`src/rtl/hilo_pkg.sv`:
```
// Shared definitions for the HI/LO multiply sequencer: opcodes, FSM states, iteration count.
package hilo_pkg;

  localparam logic [2:0] OP_MULT  = 3'b000;
  localparam logic [2:0] OP_MULTU = 3'b001;
  localparam logic [2:0] OP_MADD  = 3'b010;
  localparam logic [2:0] OP_MSUB  = 3'b011;
  localparam logic [2:0] OP_MTHI  = 3'b100;
  localparam logic [2:0] OP_MTLO  = 3'b101;

  localparam int MULT_ITERS = 32;

  typedef enum logic [1:0] {
    ST_IDLE = 2'd0,
    ST_RUN  = 2'd1,
    ST_FIX  = 2'd2
  } state_t;

  // Opcodes 000..011 all go through the iterative multiplier.
  function automatic logic is_mul_op(input logic [2:0] op);
    return (op[2] == 1'b0);
  endfunction

endpackage

```
`src/rtl/hilo_shift_add_core.sv`:
```
// Radix-2 shift-add unsigned multiplier datapath: one partial product per step, MULT_ITERS steps.
// o_last is high during the final step so the controller can leave RUN on that edge.
module hilo_shift_add_core #(
  parameter int WIDTH = 32
) (
  input  logic               i_clk,
  input  logic               i_rst,
  input  logic               i_load,
  input  logic               i_step,
  input  logic [WIDTH-1:0]   i_mcand,
  input  logic [WIDTH-1:0]   i_mplr,
  output logic [2*WIDTH-1:0] o_prod,
  output logic               o_last
);
  import hilo_pkg::*;

  localparam int CNT_W = $clog2(MULT_ITERS) + 1;

  logic [WIDTH-1:0]   r_mcand;
  logic [WIDTH-1:0]   r_mplr;
  logic [2*WIDTH-1:0] r_prod;
  logic [CNT_W-1:0]   r_cnt;
  logic [WIDTH:0]     w_sum;

  // Carry out of the upper-half add becomes the new MSB after the right shift.
  assign w_sum = {1'b0, r_prod[2*WIDTH-1:WIDTH]} + (r_mplr[0] ? {1'b0, r_mcand} : '0);

  always_ff @(posedge i_clk or posedge i_rst) begin
    if (i_rst) begin
      r_mcand <= '0;
      r_mplr  <= '0;
      r_prod  <= '0;
      r_cnt   <= '0;
    end else if (i_load) begin
      r_mcand <= i_mcand;
      r_mplr  <= i_mplr;
      r_prod  <= '0;
      r_cnt   <= CNT_W'(MULT_ITERS);
    end else if (i_step) begin
      r_prod  <= {w_sum, r_prod[WIDTH-1:1]};
      r_mplr  <= r_mplr >> 1;
      r_cnt   <= r_cnt - CNT_W'(1);
    end
  end

  assign o_prod = r_prod;
  assign o_last = (r_cnt == CNT_W'(1));

endmodule

```
`src/rtl/hilo_mult_unit.sv`:
```
// HI/LO owner: MULT/MULTU/MADD/MSUB take 34 cycles (Busy 33, then Done); MTHI/MTLO write in one.
// Busy stalls the pipeline; any Start seen while Busy is dropped, not queued.
module hilo_mult_unit #(
  parameter int WIDTH = 32
) (
  input  logic             i_clk,
  input  logic             i_reset,
  input  logic             i_start,
  input  logic [2:0]       i_op,
  input  logic [WIDTH-1:0] i_a,
  input  logic [WIDTH-1:0] i_b,
  output logic             o_busy,
  output logic             o_done,
  output logic [WIDTH-1:0] o_hi,
  output logic [WIDTH-1:0] o_lo
);
  import hilo_pkg::*;

  state_t             r_state;
  state_t             w_next;
  logic               r_busy;
  logic               r_done;
  logic               r_sign;
  logic [2:0]         r_op;
  logic [WIDTH-1:0]   r_hi;
  logic [WIDTH-1:0]   r_lo;

  logic               w_load;
  logic               w_step;
  logic               w_fix;
  logic               w_wr_hi;
  logic               w_wr_lo;
  logic               w_last;
  logic               w_signed;
  logic [WIDTH-1:0]   w_mag_a;
  logic [WIDTH-1:0]   w_mag_b;
  logic [2*WIDTH-1:0] w_prod;
  logic [2*WIDTH-1:0] w_p;
  logic [2*WIDTH-1:0] w_hilo;
  logic [2*WIDTH-1:0] w_result;

  // The most negative operand maps to itself, which is its correct unsigned magnitude.
  assign w_signed = (i_op != OP_MULTU);
  assign w_mag_a  = (w_signed && i_a[WIDTH-1]) ? -i_a : i_a;
  assign w_mag_b  = (w_signed && i_b[WIDTH-1]) ? -i_b : i_b;

  hilo_shift_add_core #(.WIDTH(WIDTH)) u_core (
    .i_clk   (i_clk),
    .i_rst   (i_reset),
    .i_load  (w_load),
    .i_step  (w_step),
    .i_mcand (w_mag_a),
    .i_mplr  (w_mag_b),
    .o_prod  (w_prod),
    .o_last  (w_last)
  );

  always_ff @(posedge i_clk or posedge i_reset) begin
    if (i_reset) r_state <= ST_IDLE;
    else         r_state <= w_next;
  end

  always_comb begin
    w_next = r_state;
    case (r_state)
      ST_IDLE: if (i_start && is_mul_op(i_op)) w_next = ST_RUN;
      ST_RUN:  if (w_last) w_next = ST_FIX;
      ST_FIX:  w_next = ST_IDLE;
      default: w_next = ST_IDLE;
    endcase
  end

  always_comb begin
    w_load  = 1'b0;
    w_step  = 1'b0;
    w_fix   = 1'b0;
    w_wr_hi = 1'b0;
    w_wr_lo = 1'b0;
    case (r_state)
      ST_IDLE: if (i_start) begin
        w_load  = is_mul_op(i_op);
        w_wr_hi = (i_op == OP_MTHI);
        w_wr_lo = (i_op == OP_MTLO);
      end
      ST_RUN:  w_step = 1'b1;
      ST_FIX:  w_fix  = 1'b1;
      default: ;
    endcase
  end

  assign w_p    = r_sign ? -w_prod : w_prod;
  assign w_hilo = {r_hi, r_lo};

  always_comb begin
    case (r_op)
      OP_MADD: w_result = w_hilo + w_p;
      OP_MSUB: w_result = w_hilo - w_p;
      default: w_result = w_p;
    endcase
  end

  always_ff @(posedge i_clk or posedge i_reset) begin
    if (i_reset) begin
      r_busy <= 1'b0;
      r_done <= 1'b0;
      r_sign <= 1'b0;
      r_op   <= OP_MULT;
      r_hi   <= '0;
      r_lo   <= '0;
    end else begin
      r_busy <= (w_next != ST_IDLE);
      r_done <= w_fix | w_wr_hi | w_wr_lo;
      if (w_load) begin
        r_sign <= w_signed & (i_a[WIDTH-1] ^ i_b[WIDTH-1]);
        r_op   <= i_op;
      end
      if (w_wr_hi) r_hi <= i_a;
      if (w_wr_lo) r_lo <= i_a;
      if (w_fix) {r_hi, r_lo} <= w_result;
    end
  end

  assign o_busy = r_busy;
  assign o_done = r_done;
  assign o_hi   = r_hi;
  assign o_lo   = r_lo;

endmodule
```
`config.mk`:
```
export PLATFORM = asap7
export DESIGN_NAME = hilo_mult_unit
export DESIGN_NICKNAME = d
export VERILOG_FILES = /design/src/rtl/hilo_pkg.sv /design/src/rtl/hilo_shift_add_core.sv /design/src/rtl/hilo_mult_unit.sv
export SDC_FILE = /design/constraint.sdc
export NUM_CORES = 1
export LEC_CHECK = 0
export ABC_AREA = 0
export BUFFER_PORTS_ARGS = -buffer_cell BUFx2_ASAP7_75t_R
export CAP_MARGIN = 20
export CORE_UTILIZATION = 45
export CORNER = TC
export DETAILED_ROUTE_END_ITERATION = 8
export GPL_TIMING_DRIVEN = 0
export SKIP_CTS_REPAIR_TIMING = 1
export SLEW_MARGIN = 5
export SYNTH_ARGS = -nofsm -noshare
export SYNTH_HDL_FRONTEND = slang
export SYNTH_SLANG_ARGS = --single-unit
```
`constraint.sdc`:
```
# times in ps, capacitances in fF
create_clock -name i_clk -period 1420 [get_ports i_clk]
set_input_delay 0 -clock i_clk [delete_from_list [all_inputs] [get_ports i_clk]]
set_output_delay 0 -clock i_clk [all_outputs]
set_load 2 [all_outputs]
```
==> results.ini, run 1 <==
[global_routing]
grt_overflow = 0
grt_first_pass_wirelength_um = 15800
grt_pass1_vias = 24600
grt_use_total_pct = 15.1
grt_start_max_net_pins = 51

[cts]
clock-root-buffer = BUFx8_ASAP7_75t_R
cts_tree = done
clkSlewWorstSetupHoldPaths_ps = 17
tritoncts_buffers = 15
insertion_delay_ps = 89
clockBufferDepth = 3
tritoncts_num_sinks = 206
clock_tree.htree_level_count = 1

[sta]
setup_viol = 0
final_min_period_over_clock_period_pct = 69.6
worst_pin_slew_ps = 132
maxSlewHeadroom_pct = 58.8
minimum_clock_period_after_layout_ps = 988
final_max_slew_viol_count = 0
setup_tns_ps = 0
whs_ps = -2.74
finalHoldViolCount = 1
timing.fmax_mhz = 1010
skew_ps = 9.24
worst_slack_ps = 432
grt_setup_unrepaired = false

[logic_synthesis]
async_reset_ff_share_pct = 100
synth_most_common_cell = XNOR2x2_ASAP7_75t_R
synth_cells = 2670
synth.yosys.seq_area_share_pct = 23.0
synth_largest_type_area_fraction_pct = 23.0
synth_flop_cell = DFFASRHQNx1_ASAP7_75t_R
syn_avg_cell_area_um2 = 0.127
post_synth_num_cell_types = 42
synth_top_cells_by_area = DFFASRHQNx1_ASAP7_75t_R, XNOR2x2_ASAP7_75t_R, AO21x1_ASAP7_75t_R, OA21x2_ASAP7_75t_R, BUFx2_ASAP7_75t_R
post_synth_xor_area_fraction_pct = 15.4
netlist_area_um2 = 340
synth_common_cells = XNOR2x2_ASAP7_75t_R, AO21x1_ASAP7_75t_R, DFFASRHQNx1_ASAP7_75t_R, BUFx2_ASAP7_75t_R, INVx1_ASAP7_75t_R
yosys_register_bits = 206
area_share_of_fa_ha_maj_cells_after_synthesis_pct = 2.69
yosys.area.top_type = DFFASRHQNx1_ASAP7_75t_R
post_synth_and_or_nand_nor_area_fraction_pct = 24.5
synth-compound-area-share_pct = 28.1
synthesis.yosys.warnings = 1
main_combinational_cell_family_by_area_after_synthesis = compound AO/OA/AOI/OAI gates

[route]
dr.pass1.iters = 6
vias = 30600
detail_route.drc_violations = 0
drt-wirelength-per-cell_um = 3.37
viasPerCell = 8.73
drt-initial-drc-count = 879
drtAntennaViolNets = 0
routed_wl_um = 11800

[layout]
final_design_area_no_fill_um2 = 389
area_growth_syn_to_layout_pct = 14.6
layout-drive-gt1-share_pct = 44.9
fillCellCount = 4061
layout.nets = 3315
total_area_of_sequential_cells_um2 = 78.1
antenna_cells_inserted = 0
multi_input_gate_area_in_the_final_layout_um2 = 240

[critical_path]
criticalPathCategory = register to register
critical_path.max_fanout = 10
worstPathRequired_ps = 1489
worstSetupStartpointType = register
critPathArrivalTime_ps = 1057
critical_path.endpoint_type = register
setup.worst_path.start = u_core.r_mplr[0]
crit-reg2reg-launch = u_core.r_mplr[0]

[placed_design]
io_buf_count = 133
dp.final_hpwl_um = 9140
place.gp.congestion = 0.683
pre_cts_slack_ps = 451
dpl-instance-area_um2 = 367

[floorplan]
coreArea_um2 = 748
floorplan.rows = 101
die_h_um = 29.5
ioPinCount = 136
floorplan.initialDensity_pct = 45.4
chipWidth_um = 29.5
die_area_um2 = 868

[hold_path]
worst_min_delay_path_startpoint = i_a[7]
hold_class = input port to register

[flow_run]
max_cap_violations = 0

[outcome]
status = finished, violations left
violations_in_the_final_reports = hold timing

==> cell usage in the layout, fill, tap and decap left out, types with 85 or more instances in the layout <==
| cell type | count |
|---|---|
| BUFx2_ASAP7_75t_R | 537 |
| XNOR2x2_ASAP7_75t_R | 241 |
| AO21x1_ASAP7_75t_R | 224 |
| DFFASRHQNx1_ASAP7_75t_R | 206 |
| TIEHIx1_ASAP7_75t_R | 206 |
| INVx1_ASAP7_75t_R | 164 |
| OA21x2_ASAP7_75t_R | 160 |
| OR3x1_ASAP7_75t_R | 154 |
| NAND2x1_ASAP7_75t_R | 140 |
| AND2x2_ASAP7_75t_R | 118 |
| AND3x1_ASAP7_75t_R | 117 |
| OAI21x1_ASAP7_75t_R | 105 |
| OR2x2_ASAP7_75t_R | 105 |
| NOR2x1_ASAP7_75t_R | 92 |
| XOR2x2_ASAP7_75t_R | 85 |
==> final cells by class <==
cell class | instances | area share (%)
clock buffers | 19 | 1.29
multi-input cells | 2107 | 61.8
flip-flops and latches | 206 | 20.1
tie cells | 206 | 2.32
plain buffers | 191 | 3.58
well taps | 253 | 1.90
inverters | 165 | 1.87
repair buffers | 350 | 6.94
clock inverters | 7 | 0.270
==> worst paths after layout <==
| kind | slack, ps | endpoint | cells past startpoint |
|---|---|---|---|
| max | 432 | u_core.o_prod[62] | 24 |
| min | -3 | o_hi[7] | 5 |
| max reg2reg | 432 | u_core.o_prod[62] | 24 |
| min reg2reg | 62 | u_core.r_mcand[1] | 1 |
| max in group asynchronous | 1295 | o_hi[30] | 8 |
| min in group asynchronous | 15 | o_lo[12] | 7 |
==> critical path: stages, from the launching register on <==
cell and delay [ps]:
DFFASRHQNx1_ASAP7_75t_R 76, BUFx2_ASAP7_75t_R 47, BUFx2_ASAP7_75t_R 51, BUFx2_ASAP7_75t_R 52
BUFx2_ASAP7_75t_R 52, BUFx2_ASAP7_75t_R 51, BUFx2_ASAP7_75t_R 49, NOR2x1_ASAP7_75t_R 32
FAx1_ASAP7_75t_R 46, INVx1_ASAP7_75t_R 23, FAx1_ASAP7_75t_R 42, AO221x1_ASAP7_75t_R 39
OA21x2_ASAP7_75t_R 25, OAI21x1_ASAP7_75t_R 15, AO31x2_ASAP7_75t_R 31, OAI21x1_ASAP7_75t_R 29
OAI22x1_ASAP7_75t_R 26, AO221x1_ASAP7_75t_R 40, OA21x2_ASAP7_75t_R 32, AND3x1_ASAP7_75t_R 20
OR4x1_ASAP7_75t_R 46, OA211x2_ASAP7_75t_R 44, OR3x1_ASAP7_75t_R 29, XOR2x2_ASAP7_75t_R 34
AO21x1_ASAP7_75t_R 18
==> kinds of logic after synthesis <==
| group | Yosys count |
|---|---|
| flip-flops | 206 |
| XOR/XNOR | 326 |
| AND/OR/NAND/NOR | 901 |
| AO/OA/AOI/OAI | 812 |
| adder cells (fa/ha/maj) | 68 |
| buffers and inverters | 356 |
| other | 1 |
==> registers in the layout, indices dropped and copies added, names as in the netlist <==
name,flops
r_state,2
r_sign,1
r_op,3
u_core.r_mcand,32
u_core.r_cnt,6
o_hi,32
o_done,1
o_lo,32
u_core.r_mplr,32
o_busy,1
u_core.o_prod,64
==> layer usage <==
layer | wire length (um) | global-route usage (%) | up-vias
M2 | 4150 | 36.4 | 17000
M6 | 3 | 0 | 2
M3 | 5470 | 29.6 | 2807
M1 | - | - | 10500
M7 | 0 | 0 | -
M5 | 500 | 3.37 | 6
M4 | 1690 | 4.54 | 280
==> per-stage QoR <==
step,instances,hold WS (ps),util (%)
after floorplan,2875,9.83,-
after global placement,3261,37.2,48.9
after detailed placement,3265,22.2,49.1
after CTS,3291,-73.8,49.9
after global routing,3504,0.0924,52.0
final,3504,-2.74,52.0
Power of run 1 is left out: the tool's default activity adds up to more than one toggle a clock period on the data nets, which glitch-free logic cannot reach.
==> run 2, diff against run 1 <==
--- a/config.mk
+++ b/config.mk
@@ -12,6 +12,7 @@
 export CORNER = TC
 export DETAILED_ROUTE_END_ITERATION = 8
 export GPL_TIMING_DRIVEN = 0
+export PLACE_DENSITY = 0.66
 export SKIP_CTS_REPAIR_TIMING = 1
 export SLEW_MARGIN = 5
 export SYNTH_ARGS = -nofsm -noshare
==> constraint.sdc (replaced) <==
# times in ps, capacitances in fF
create_clock -name i_clk -period 850 [get_ports i_clk]
set_input_delay 0 -clock i_clk [delete_from_list [all_inputs] [get_ports i_clk]]
set_output_delay 0 -clock i_clk [all_outputs]
set_load 2 [all_outputs]
==> run 2 against run 1 <==
Net effect: the run now ends clean; critical path depth shrank 1; largest cell class unchanged; utilization grew 0.14 points; non-clock buffer count grew 5; cell area grew 0.27%; flip-flop and latch count is the same; clock-buffer cell count grew 2; die area is the same; wire length shrank 2.6%; first-iteration DRC count grew 15%; global-route usage shrank 0.46 points.
==> results.ini, run 2 (same netlist as run 1, synthesis figures left out) <==
[critical_path]
r2r_end = u_core.o_prod[62]
worstPathRequired_ps = 917  ; -572 ps
critical_path.cell_chain = BUFx3, BUFx3, BUFx6f, BUFx6f, OR3x1, INVx1, FAx1, INVx1, FAx1, AO221x1, OA21x2, OAI21x1, AO31x2, OAI21x1, OAI22x1, AO221x1, OA21x2, AND3x1, OR4x1, OA211x2, OR3x1, XOR2x2, AO21x1
setup.worst_path.start = u_core.r_mplr[0]
critPathArrivalTime_ps = 880  ; -177 ps
critical_path.endpoint = u_core.o_prod[62]
worstSetupStartpointType = register
critical_path.max_fanout = 19  ; +9
r2r_slack_ps = 37  ; -395 ps
worst_path_largest_cell_delay_ps = 63  ; -13 ps
criticalPathCategory = register to register
reg2reg_depth = 23  ; -4.2%
critical_path.endpoint_type = register
crit_path_top_delay_cell = DFFASRHQNx1_ASAP7_75t_R
crit-reg2reg-launch = u_core.r_mplr[0]

[layout]
antenna_cells_inserted = 0  ; unchanged
layout-drive-gt1-share_pct = 45.0  ; +0.12 points
mostFrequentLayoutCells = BUFx2_ASAP7_75t_R, XNOR2x2_ASAP7_75t_R, AO21x1_ASAP7_75t_R, DFFASRHQNx1_ASAP7_75t_R, TIEHIx1_ASAP7_75t_R
fillCellCount = 3885  ; -4.3%
layout.nets = 3321  ; +0.18%
area_growth_syn_to_layout_pct = 14.9
mostFrequentLayoutCell = BUFx2_ASAP7_75t_R
largest_reg_flops = 64  ; unchanged

[cts]
clkSlewWorstSetupHoldPaths_ps = 16  ; about the same
clock-root-buffer = BUFx8_ASAP7_75t_R
insertion_delay_ps = 90  ; about the same
clockBufferDepth = 3  ; unchanged
cts_tree = done
tritoncts_num_sinks = 206  ; unchanged
clock_tree.htree_level_count = 1  ; unchanged
tritoncts_buffers = 16  ; +1

[route]
routed_wl_m4_um = 1690  ; +0.53%
viasPerCell = 8.76  ; +0.36%
detail_route.drc_violations = 0  ; unchanged
drt-wirelength-per-cell_um = 3.28  ; -2.8%
m3_length_um = 5350  ; -2.4%
drt-initial-drc-count = 1014  ; +15%
drtAntennaViolNets = 0  ; unchanged
wirelength_m2_um = 3830  ; -7.7%
routed_wl_um = 11500  ; -2.6%
vias = 30800  ; +0.56%
dr.pass1.iters = 4  ; -2
highest-signal-layer = M7

[hold_path]
hold_class = input port to register
worst_min_delay_path_startpoint = i_a[13]

[floorplan]
coreArea_um2 = 748  ; unchanged
floorplan.rows = 101  ; unchanged
die_h_um = 29.5  ; unchanged
chipWidth_um = 29.5  ; unchanged
ioPinCount = 136  ; unchanged
floorplan.initialDensity_pct = 45.4  ; unchanged
die_area_um2 = 868  ; unchanged

[global_routing]
grt_use_total_pct = 14.6  ; -0.46 points
grt_pass1_vias = 24900  ; +1.2%
grt_overflow = 0  ; unchanged
grt_first_pass_wirelength_um = 15500  ; -1.9%
grt_start_max_net_pins = 52  ; +2.0%

[flow_run]
max_cap_violations = 0  ; unchanged

[sta]
grt_setup_unrepaired = false
maxSlewHeadroom_pct = 52.8  ; -5.9 points
final_min_period_over_clock_period_pct = 95.6  ; +26 points
worst_slack_ps = 37.0  ; -395 ps
final_max_slew_viol_count = 0  ; unchanged
setup_viol = 0  ; unchanged
timing.fmax_mhz = 1230  ; +22%
minimum_clock_period_after_layout_ps = 813  ; -175 ps
worst_pin_slew_ps = 151  ; +19.0 ps
setup_tns_ps = 0  ; unchanged
finalHoldViolCount = 0  ; -1
skew_ps = 9.67  ; +0.431 ps

[placed_design]
pre_cts_slack_ps = -89.7  ; -541 ps
dp.final_hpwl_um = 8870  ; -2.9%
place.gp.congestion = 0.683  ; about the same
io_buf_count = 133  ; unchanged

[outcome]
status = completed

run 2: changes by cell type in the layout (fill, tap and decap cells not counted), sizes merged:
cell / before / now
BUF: 560 / 567
run 2: critical path: cells and delay by family (launching register included):
kind,cells,cell delay [ps]
AO/OA/AOI/OAI,10,293
buffers and inverters,6,188
AND/OR/NAND/NOR,4,121
adder cells (fa/ha/maj),2,79
flip-flops,1,63
XOR/XNOR,1,34
run 2: layout make-up:
class / instances / area, um^2 / share of cell area, %
plain buffers: 189 / 14.0 / 3.58
inverters: 165 / 7.26 / 1.86
well taps: 253 / 7.38 / 1.89
multi-input cells: 2107 / 240 / 61.6
tie cells: 206 / 9.01 / 2.31
repair buffers: 357 / 27.5 / 7.05
flip-flops and latches: 206 / 78.1 / 20.0
clock buffers: 21 / 5.67 / 1.45
clock inverters: 7 / 0.860 / 0.221
run 2: worst min path at each step:
stage / endpoint / slack, ps / cells after the start
floorplan: u_core.r_mcand[28] / 10 / 2
global placement: u_core.r_mplr[0] / 37 / 2
detailed placement: u_core.o_prod[11] / 11 / 2
CTS: u_core.o_prod[12] / -86 / 2
global route: o_hi[13] / 0.7 / 4
finish: o_hi[13] / 0.6 / 4
run 2: layer usage:
layer	up-vias	global-route usage, %
M3	2915	28.6
M7	-	0.0194
M2	16900	34.3
M5	15	4.47
M1	10600	-
M4	397	4.33
M6	6	0.114
run 2: metrics by stage:
stage          hold WS [ps]  cell area (um^2)  std cells  util, %
6_report              0.636               390       3511     52.1
5_1_grt               0.725               390       3511     52.1
4_1_cts               -86.2               374       3293     50.0
3_5_place_dp           11.2               367       3265     49.1
3_3_place_gp           37.3               366       3261     48.9
2_1_floorplan          9.83               349       2875        -
Power of run 2 is left out for the same reason.
==> run 3, diff against run 2 <==
--- a/config.mk
+++ b/config.mk
@@ -12,7 +12,7 @@
 export CORNER = TC
 export DETAILED_ROUTE_END_ITERATION = 8
 export GPL_TIMING_DRIVEN = 0
-export PLACE_DENSITY = 0.66
+export PLACE_DENSITY = 0.62
 export SKIP_CTS_REPAIR_TIMING = 1
 export SLEW_MARGIN = 5
 export SYNTH_ARGS = -nofsm -noshare
==> run 3 against run 2 <==
Net effect: clock skew decreased by 0.21 ps; critical path type unchanged; critical endpoint unchanged; cell count fell by 0.40%; critical path depth unchanged; register-to-register slack lost 3 ps; largest cell class unchanged; cell area is 0.37% lower; maximum frequency shrank 0.37%; clock-buffer cell count down 3; worst hold slack gained 2.3 ps; non-clock buffer count decreased by 11; wire length rose by 1.6%.
==> results.ini, run 3 (same netlist as run 1, synthesis figures left out) <==
[sta]
setup_viol = 0  ; unchanged
final_min_period_over_clock_period_pct = 96.0  ; +0.35 points
finalHoldViolCount = 0  ; unchanged
minimum_clock_period_after_layout_ps = 816  ; +3.02 ps
grt_setup_unrepaired = false
timing.fmax_mhz = 1230  ; -0.37%
worst_slack_ps = 34.0  ; -3.02 ps
setup_tns_ps = 0  ; unchanged
final_max_slew_viol_count = 0  ; unchanged
maxSlewHeadroom_pct = 50.8  ; -2.0 points
worst_pin_slew_ps = 157  ; +6.55 ps
skew_ps = 9.46  ; -0.207 ps

[critical_path]
critical_path.max_fanout = 19  ; unchanged
critical_path.endpoint_type = register
r2r_slack_ps = 34  ; -3 ps
criticalPathCategory = register to register
critical_path.cell_chain = BUFx3, BUFx4f, BUFx6f, BUFx6f, OR3x1, INVx1, FAx1, INVx1, FAx1, AO221x1, OA21x2, OAI21x1, AO31x2, OAI21x1, OAI22x1, AO221x1, OA21x2, AND3x1, OR4x1, OA211x2, OR3x1, XOR2x2, AO21x1
worstPathRequired_ps = 916  ; about the same
critPathArrivalTime_ps = 882  ; +2 ps
crit_path_top_delay_cell = DFFASRHQNx1_ASAP7_75t_R
crit-reg2reg-launch = u_core.r_mplr[0]
worst_path_largest_cell_delay_ps = 67  ; +3 ps
worstSetupStartpointType = register
setup.worst_path.start = u_core.r_mplr[0]

[hold_path]
hold_class = input port to register
worst_min_delay_path_startpoint = i_a[1]

[route]
viasPerCell = 8.73  ; -0.37%
vias = 30500  ; -0.76%
routed_wl_um = 11700  ; +1.6%
drt-initial-drc-count = 881  ; -13%
detail_route.drc_violations = 0  ; unchanged
dr.pass1.iters = 4  ; unchanged
drt-wirelength-per-cell_um = 3.34  ; +2.0%
drtAntennaViolNets = 0  ; unchanged

[global_routing]
grt_use_total_pct = 15.0  ; +0.35 points
grt_pass1_vias = 24600  ; -1.2%
grt_overflow = 0  ; unchanged
grt_first_pass_wirelength_um = 15800  ; +1.6%
grt_start_max_net_pins = 49  ; -5.8%

[layout]
largest_reg_flops = 64  ; unchanged
mostFrequentLayoutCells = BUFx2_ASAP7_75t_R, XNOR2x2_ASAP7_75t_R, AO21x1_ASAP7_75t_R, DFFASRHQNx1_ASAP7_75t_R, TIEHIx1_ASAP7_75t_R
final_design_area_no_fill_um2 = 389  ; -0.37%
layoutNonFillerInstCount = 3497  ; -0.40%
layout.nets = 3309  ; -0.36%
fillCellCount = 3988  ; +2.7%
antenna_cells_inserted = 0  ; unchanged
area_growth_syn_to_layout_pct = 14.4
layout-drive-gt1-share_pct = 44.8  ; -0.24 points
mostFrequentLayoutCell = BUFx2_ASAP7_75t_R

[placed_design]
pre_cts_slack_ps = -98.2  ; -8.47 ps
dpl.cell_count = 3265  ; unchanged
place.gp.congestion = 0.699  ; +2.3%
io_buf_count = 133  ; unchanged
dp.final_hpwl_um = 9040  ; +1.9%
dpl-instance-area_um2 = 367  ; unchanged

[floorplan]
die_h_um = 29.5  ; unchanged
coreArea_um2 = 748  ; unchanged
ioPinCount = 136  ; unchanged
floorplan.rows = 101  ; unchanged
chipWidth_um = 29.5  ; unchanged
die_area_um2 = 868  ; unchanged
floorplan.initialDensity_pct = 45.4  ; unchanged

[cts]
cts_tree = done
clockBufferDepth = 3  ; unchanged
insertion_delay_ps = 88  ; -2 ps
tritoncts_num_sinks = 206  ; unchanged
clkSlewWorstSetupHoldPaths_ps = 17  ; about the same
clock_tree.htree_level_count = 1  ; unchanged
tritoncts_buffers = 15  ; -1
clock-root-buffer = BUFx8_ASAP7_75t_R

[flow_run]
max_cap_violations = 0  ; unchanged

[outcome]
status = completed

[run 3: cell count changes in the layout (fill, tap and decap cells not counted), sizes merged]
cell | previous run | this run
BUF | 567 | 553
CKINVDC | 1 | 2
INV | 171 | 170
[run 3: layer usage]
layer	up-vias	routed length, um	track usage [%]
M1	10500	-	-
M2	16800	4030	35.3
M3	2826	5400	29.2
M4	335	1680	5.05
M5	8	560	4.00
M6	4	9	0
M7	-	5	0
[run 3: stage by stage]
step / hold WS, ps / utilization (%)
global placement: 37.1 / 48.9
finish: 2.92 / 51.9
detailed placement: 23.5 / 49.1
global route: 0.568 / 51.9
floorplan: 9.83 / -
CTS: -70.5 / 49.9
[run 3: worst paths after layout]
| check | endpoint | cells past startpoint |
|---|---|---|
| hold / removal | u_core.r_mcand[2] | 5 |
| setup reg to reg | u_core.o_prod[62] | 23 |
| setup / recovery | u_core.o_prod[62] | 23 |
| max in group asynchronous | u_core.r_mcand[25] | 9 |
| hold reg to reg | u_core.r_mcand[1] | 1 |
| min in group asynchronous | o_lo[11] | 7 |
[run 3: worst max-delay path, delay by kind of cell (launching register included)]
family / cells / cell delay [ps]
AND/OR/NAND/NOR: 4 / 120
buffers and inverters: 6 / 180
adder cells (fa/ha/maj): 2 / 75
AO/OA/AOI/OAI: 10 / 295
XOR/XNOR: 1 / 35
flip-flops: 1 / 67
[run 3: area by class of cell]
class	instances	area (um^2)	share of cell area [%]
timing repair buffer	346	26.7	6.88
clock inverter	7	1.14	0.293
tie	206	9.01	2.32
sequential	206	78.1	20.1
clock buffer	18	4.72	1.22
multi-input combinational	2107	240	61.8
buffer	189	14.0	3.60
tap	253	7.38	1.90
inverter	165	7.26	1.87
Power of run 3 is left out for the same reason.
